[config.mk]
export PLATFORM = ihp-sg13g2
export DESIGN_NAME = timer_counter
export DESIGN_NICKNAME = d
export VERILOG_FILES = /design/src/rtl/timer_counter.sv
export SDC_FILE = /design/constraint.sdc
export NUM_CORES = 1
export LEC_CHECK = 0
export BUFFER_PORTS_ARGS = -buffer_cell sg13g2_buf_2
export CORE_MARGIN = 20
export CORE_UTILIZATION = 55
export DETAILED_ROUTE_END_ITERATION = 8
export HOLD_SLACK_MARGIN = 0.02
export PLACE_DENSITY = 0.84
export SETUP_SLACK_MARGIN = 0.3
export SLEW_MARGIN = 10
export SYNTH_ARGS = -nofsm -noshare
export SYNTH_HDL_FRONTEND = slang
export SYNTH_SLANG_ARGS = --single-unit
export TNS_END_PERCENT = 20
[constraint.sdc]
create_clock -name clk -period 2 [get_ports clk]
set_input_delay 0.1 -clock clk [delete_from_list [all_inputs] [get_ports clk]]
set_output_delay 0.1 -clock clk [all_outputs]
set_load 0.005 [all_outputs]
[src/rtl/timer_counter.sv]
// timer_counter: memory-mapped 32-bit down-counting timer.
// Three registers sit behind Addr[3:2]: CTRL (EN, MODE, IM), PRESET and the
// read-only COUNT. A bus write always wins over the timer state machine. A
// write cycle freezes the FSM, COUNT and the interrupt flag, so software
// sees a stable snapshot while it is updating the registers.
module timer_counter (
  input  logic        clk,
  input  logic        reset,
  input  logic [31:0] Addr,
  input  logic        WE,
  input  logic [31:0] Din,
  output logic [31:0] Dout,
  output logic        IRQ
);

  // Register indices within the 16-byte window (Addr[3:2]).
  localparam logic [1:0] ADDR_CTRL   = 2'd0;
  localparam logic [1:0] ADDR_PRESET = 2'd1;
  localparam logic [1:0] ADDR_COUNT  = 2'd2;
  localparam logic [1:0] ADDR_RSVD   = 2'd3;
  localparam int         NUM_REGS    = 4;

  // MODE encoding: only 00 is one-shot; every other value auto-reloads.
  localparam logic [1:0] MODE_ONE_SHOT = 2'b00;

  typedef enum logic [1:0] {
    S_IDLE = 2'd0,
    S_LOAD = 2'd1,
    S_CNT  = 2'd2,
    S_INT  = 2'd3
  } state_t;

  state_t      state_q, state_d;

  logic        ctrl_en_q, ctrl_en_d;
  logic [1:0]  ctrl_mode_q, ctrl_mode_d;
  logic        ctrl_im_q, ctrl_im_d;
  logic [31:0] preset_q, preset_d;
  logic [31:0] count_q, count_d;
  logic        irq_flag_q, irq_flag_d;

  // Address decode and write strobes.
  logic [1:0]          reg_sel;
  logic [NUM_REGS-1:0] sel_onehot;
  logic                wr_ctrl;
  logic                wr_preset;

  // FSM helpers.
  logic        fsm_active;
  logic        one_shot;
  logic        count_expired;
  logic [31:0] count_dec;
  logic        fsm_clear_en;

  // Read path.
  logic [31:0] rd_word [NUM_REGS];
  logic [31:0] ctrl_word;

  // Only Addr[3:2] selects a register; the bridge has already done the
  // window decode, so the remaining address bits are intentionally ignored.
  logic unused_addr_bits;
  assign unused_addr_bits = ^{Addr[31:4], Addr[1:0]};

  assign reg_sel = Addr[3:2];

  // One-hot register select, one decoder term per register slot.
  genvar gi;
  generate
    for (gi = 0; gi < NUM_REGS; gi++) begin : g_sel
      assign sel_onehot[gi] = (reg_sel == 2'(gi));
    end
  endgenerate

  // Writes to COUNT and to the reserved slot have no storage target. They
  // still freeze the FSM, because that freeze is keyed on WE alone.
  assign wr_ctrl   = WE & sel_onehot[ADDR_CTRL];
  assign wr_preset = WE & sel_onehot[ADDR_PRESET];

  // The state machine only advances on cycles without a bus write.
  assign fsm_active = ~WE;

  assign one_shot      = (ctrl_mode_q == MODE_ONE_SHOT);
  // COUNT <= 1 ends the run. PRESET = 0 and PRESET = 1 therefore both take
  // exactly one CNT cycle, and COUNT never wraps below zero.
  assign count_expired = (count_q <= 32'd1);
  assign count_dec     = count_q - 32'd1;

  // Next-state, COUNT and irq_flag: defaults hold everything, and the FSM
  // overrides them only on non-write cycles.
  always_comb begin
    state_d      = state_q;
    count_d      = count_q;
    irq_flag_d   = irq_flag_q;
    fsm_clear_en = 1'b0;
    if (fsm_active) begin
      case (state_q)
        S_IDLE: begin
          // Leaving IDLE is the only place a pending one-shot flag clears.
          if (ctrl_en_q) begin
            state_d    = S_LOAD;
            irq_flag_d = 1'b0;
          end
        end
        S_LOAD: begin
          count_d = preset_q;
          state_d = S_CNT;
        end
        S_CNT: begin
          if (!ctrl_en_q) begin
            // Disable freezes COUNT. A later enable reloads from PRESET.
            state_d = S_IDLE;
          end else if (count_expired) begin
            count_d    = 32'd0;
            irq_flag_d = 1'b1;
            state_d    = S_INT;
          end else begin
            count_d = count_dec;
          end
        end
        S_INT: begin
          state_d = S_IDLE;
          if (one_shot) begin
            // One-shot disarms itself and leaves the flag pending.
            fsm_clear_en = 1'b1;
          end else begin
            // Auto-reload: the flag is a single-cycle pulse. EN is still
            // set, so IDLE immediately starts the next period.
            irq_flag_d = 1'b0;
          end
        end
        default: begin
          state_d = S_IDLE;
        end
      endcase
    end
  end

  // CTRL and PRESET next values: a bus write has priority over the FSM's
  // self-clear of EN. The two can never coincide because the FSM is frozen
  // on write cycles.
  always_comb begin
    ctrl_en_d   = ctrl_en_q;
    ctrl_mode_d = ctrl_mode_q;
    ctrl_im_d   = ctrl_im_q;
    preset_d    = preset_q;
    if (wr_ctrl) begin
      ctrl_en_d   = Din[0];
      ctrl_mode_d = Din[2:1];
      ctrl_im_d   = Din[3];
    end else if (fsm_clear_en) begin
      ctrl_en_d = 1'b0;
    end
    if (wr_preset) begin
      preset_d = Din;
    end
  end

  // State and register storage with immediate asynchronous clear.
  always_ff @(posedge clk or posedge reset) begin
    if (reset) begin
      state_q     <= S_IDLE;
      ctrl_en_q   <= 1'b0;
      ctrl_mode_q <= 2'b00;
      ctrl_im_q   <= 1'b0;
      preset_q    <= 32'd0;
      count_q     <= 32'd0;
      irq_flag_q  <= 1'b0;
    end else begin
      state_q     <= state_d;
      ctrl_en_q   <= ctrl_en_d;
      ctrl_mode_q <= ctrl_mode_d;
      ctrl_im_q   <= ctrl_im_d;
      preset_q    <= preset_d;
      count_q     <= count_d;
      irq_flag_q  <= irq_flag_d;
    end
  end

  // Read words for each slot. The reserved slot always reads zero.
  assign ctrl_word             = {28'd0, ctrl_im_q, ctrl_mode_q, ctrl_en_q};
  assign rd_word[ADDR_CTRL]    = ctrl_word;
  assign rd_word[ADDR_PRESET]  = preset_q;
  assign rd_word[ADDR_COUNT]   = count_q;
  assign rd_word[ADDR_RSVD]    = 32'd0;

  // Combinational read mux, valid in the same cycle as Addr.
  always_comb begin
    Dout = rd_word[reg_sel];
  end

  // Masking only hides the interrupt. The flag itself stays pending.
  assign IRQ = ctrl_im_q & irq_flag_q;

endmodule

## Word level (Yosys, flattened, before mapping)

Index checks and enable logic that the tools add are counted.

| storage, ports and cells | value |
|---|---|
| register bits | 71 |
| bits in latches | 0 |
| bits in writable memories | 0 |
| memory bits (read-only) | 0 |
| input bits | 67 |
| output and inout port bits | 33 |
| word-level logic and storage cells | 53 |
| memories kept | 0 |

| cells by class | value |
|---|---|
| add/sub/neg operators | 1 |
| multiply operators | 0 |
| div/mod/pow operators | 0 |
| order comparisons | 2 |
| equal/unequal tests | 9 |
| shift operators | 0 |
| mux-type cells | 20 |
| bitwise gates (word level) | 5 |
| reductions and logical operators | 9 |

Operators with widths:

| kind | number |
|---|---|
| 32-bit 2-to-1 mux | 4 |
| 32-bit binary-select mux with 2-bit select | 1 |
| 32-bit case mux with 2 select lines | 1 |
| 32-bit by 1-bit less-or-equal comparator with 1-bit output (second input constant) | 1 |
| 32-bit by 1-bit subtractor with 32-bit output (second input constant) | 1 |
| 1-bit 2-to-1 mux | 9 |
| 2-bit inequality test (second input constant) | 4 |
| 2-bit case mux with 4 select lines | 1 |
| 2-bit logical NOT | 3 |
| 2-bit 2-to-1 mux | 3 |
| 3-bit AND reduction | 2 |
| 6-bit AND reduction | 1 |
| 2-bit by 1-bit == test with 1-bit output (second input constant) | 2 |
| 2-bit == test (second input constant) | 2 |
| 2-bit nonzero test | 2 |
| 1-bit bitwise AND | 3 |
| 3-bit greater-or-equal comparator (second input constant) | 1 |
| 3-bit inequality test (second input constant) | 1 |
| 2-bit NOT with 3-bit output | 1 |
| 1-bit case mux with 3 select lines | 1 |
| 3-bit nonzero test | 1 |
| 1-bit NOT | 1 |

## Depth between registers and ports, before layout

| logic depth | value |
|---|---|
| depth after elaboration | 6 |
| depth in mapped cells | 9 |
| gate-level depth less buffers | 6 |

## Worst setup path before layout

No wires, ideal clock.

| timing path | value |
|---|---|
| path kind | register to register |
| start point | register count_q[10] |
| end point | register count_q[27] |
| setup time | 0.120 ns |
| arrival time | 1.244 ns |
| data required time | 1.880 ns |
| path slack | 0.635 ns |
| stages on the path, launching flop included | 10 |
| buffers on the path | 3 |
| period minus slack after synthesis | 1.365 ns |
| cells stage by stage | dfrbpq_1 -> buf_16 -> nor4_2 -> nand4_1 -> buf_4 -> or3_1 -> buf_4 -> or2_1 -> or4_1 -> nand4_1 |

| between the ends | value |
|---|---|
| longest elaborated chain between the ends | 4 |
| elaborated cells on any way between the ends | 5 |
| those cells by class | add/sub: 1; order compare: 1; mux: 3 |

RTL lines:

| what | line | source |
|---|---|---|
| start, declared | 39 | `logic [31:0] count_q, count_d;` |
| start signal, assigned | 174 | `count_q <= count_d;` |
| 32-bit by 1-bit subtractor with 32-bit output or 32-bit by 1-bit less-or-equal comparator with 1-bit output (tied branches) | 86, 85 |  |
| 32-bit 2-to-1 mux * | 112 | `end else if (count_expired) begin` |
| 32-bit 2-to-1 mux * | 109 | `if (!ctrl_en_q) begin` |
| 32-bit case mux with 2 select lines * | 96 | `case (state_q)` |

Every way passes the cells marked *; elsewhere a longest branch is shown, timed or not. The select of a mux whose other input is x is not followed.
A chain may end at the register's enable or synchronous reset.

## Worst setup path in the final report

| timing path | value |
|---|---|
| start point | register count_q[9] |
| end point | register count_q[23] |

The elaborated chain is that of the path after synthesis.

==> reports/results.ini <==
[outcome]
status=finished, violations left
failed_checks=fanout limit

[clocking]
cts_sinks=71
clockRootBuffer=buf_4
cts_buffer_depth=2
clock_latency_ns=0.33
cts_max_level=4
cts_tree=built
clk_pin_slew_ns=0.04
cts_inserted_buffers=17

[critical_path]
end_kind=flip-flop
critPathMaxStageDelay_ns=0.24
worstPathRequired_ns=2.19
slowest_stage=dfrbpq_1
path_cells=nor4_2, nand4_1, buf_1, buf_1, nor4_2, nor2b_2, nand3b_1, nand4_1
ff2ff_path_depth=8
worst_ep_arrival_time_ns=1.83
cp-start-kind=flip-flop
critPathKind=flip-flop to flip-flop
crit_fanout=7
r2r_slack_ns=0.36

[place]
dp_hpwl_mm=11.7
io_buffers=69
placed_area_um2=7970
dp.cells=530
place_worst_setup_slack_ns=0.391
place_congestion=0.503

[synth]
syn_area_um2=7410
ys_types=32
syn-num-nets=516
synth_area_leader_cell=dfrbpq_1
syn-mean-instance-area_um2=16.5
ys.flop_type=dfrbpq_1
synth_sequential_area_ratio=0.470
synth_area_leaders=dfrbpq_1 (47%), mux2_1 (8.6%), a22oi_1 (8.2%)
synth_seq_cells=71
synthCells=449
ys.warnings.count=1
synth_top_area_frac=0.470

[job]
cap_violations=0

[timing]
setup-violations-final=0
hold_slack_ns=0.0500
rsz0062_at_grt=yes
hold_viol=0
final.setup.tns_ns=0
max_slew_margin=0.824
drv_fanout=1
tightestPinTransition_ns=0.441
final-max-slew-violation-count=0
fin_ws_ns=0.363
fin_crit_ns=1.64
clock_skew_ns=0.00405
fmax_mhz=611
finalCritPeriodShare=0.818

[floorplanning]
die-area_um2=24400
tapCellCount=0
initial_core_util=0.584
core_area_um2=12700
ioPinCount=100
rows=29
die_w_um=156
die_h_um=156

[drt]
metal2_length_mm=8.01
wl_mm=15.9
vias=3910
drt_iter0_markers=346
viasPerCell=6.62
drt_drc_violations_left=0
firstDrtPassIters=4
wl_metal4_um=945
avgRoutedWirePerCell_um=26.9
dr_wl_metal3_mm=6.94
antenna_left=0

[power_and_ir_drop]
ir_drop_mv=12.3
p_leak_uw=0.299
power_density_nw_per_um2=557

[global_route]
grtUsagemetal3=0.139
grt_first_pass_wirelength_mm=25.1
grt_antenna_before_repair=0
top_usage_layer=Metal2
grt_use_metal4=0.000951
grt_overflow=0
use_metal2=0.234
grt_use_total=0.0905
grt_max_degree=17
grt_pass1_vias=3869

[hold_path]
worstHoldPathType=input pin to async pin

[finish]
final_cells=591
nNetsFinal=651
diodes=0
drive_gt1_frac=0.179
final_cell_area_um2=8960
synthToLayoutAreaGrowth_pct=21.0

==> report_power, final <==
group | internal (µW) | total, µW | switching [µW]
logic | 515 | 1110 | 594
clock network | 616 | 1020 | 403
registers | 2510 | 2860 | 354
==> logic make-up (layout without fill, tap and decap cells) <==
group,count (synthesis),in the layout,share of synthesized area
flops,71,71,0.470
simple gates,142,142,0.186
buf+inv,77,219,0.0897
compound gates,124,124,0.169
mux,35,35,0.0858
==> final cells by class <==
class	instances	area, µm²
inverters	36	196
multi-input cells	301	3260
repair buffers	157	1580
clock inverters	9	49.0
fillers	574	3720
clock buffers	17	392
flip-flops and latches	71	3480
==> flip-flops by register name, indices dropped and copies added, names as in the netlist <==
register,count
ctrl_mode_q,2
preset_q,32
irq_flag_q,1
state_q,2
count_q,32
ctrl_en_q,1
ctrl_im_q,1
==> cell usage after synthesis, types with 2 or more instances <==
cell type / number
a21o_1: 5
a21oi_1: 15
nand2b_2: 2
mux2_1: 35
dfrbpq_1: 71
buf_4: 6
nand2b_1: 5
nand3_1: 15
buf_1: 25
nor2_1: 18
buf_8: 5
nand2_1: 26
nor2b_1: 9
nor3_1: 25
o21ai_1: 47
or2_1: 5
buf_2: 4
inv_1: 36
nor3_2: 6
nor4_1: 7
nand3b_1: 3
nand4_1: 7
a22oi_1: 56
nor4_2: 4
or4_1: 3
and2_1: 3
==> critical path, delay by kind of cell (launching register included) <==
kind	cells	cell delay (ns)
buffers and inverters	2	0.31
DFF	1	0.24
and+or+nand+nor	6	0.93
==> layout by cell type (no fill, tap or decap) <==
cell	n
nor2b_2	1
nor2b_1	9
nor2_1	18
buf_2	74
nor3_1	25
a22oi_1	56
a21o_1	5
nand4_1	7
nand3b_1	3
or2_1	5
buf_1	49
nand2_1	26
nand2b_1	5
dlygate4sd3_1	33
nand3_1	15
or3_1	1
dfrbpq_1	71
and2_1	3
nor4_2	4
a21oi_1	15
nor4_1	7
mux2_1	35
o21ai_1	47
or4_1	3
nor3_2	6
buf_8	16
a221oi_1	1
nand2b_2	2
and3_1	1
buf_4	2
inv_1	45
nor2_2	1
==> path summary, 6_finish.rpt <==
kind	from	end
min in group clk	Addr[2]	ctrl_en_q
min	reset	preset_q[26]
min reg2reg	irq_flag_q	irq_flag_q
max reg2reg	count_q[9]	count_q[23]
max in group asynchronous	reset	count_q[7]
max	count_q[9]	count_q[23]
==> routing by layer <==
metal,part of all wire,vias up
Metal3,0.44,170
Metal5,0.0013,-
Metal4,0.059,2
Metal1,-,1945
Metal2,0.50,1793
==> per-stage QoR <==
stage / utilization / power, µW
after floorplan: - / 3640
after global placement: 0.628 / 3850
after detailed placement: 0.628 / 3910
after CTS: 0.705 / 4970
after global routing: 0.707 / 5230
final: 0.707 / 4990
==> repair_timing <==
action	CTS	global route
hold endpoints to repair	37	0
setup buffers	0	2
resized for setup	0	0
setup endpoints to repair	0	8
hold buffers	33	0
(Power assumes the default switching activity.)
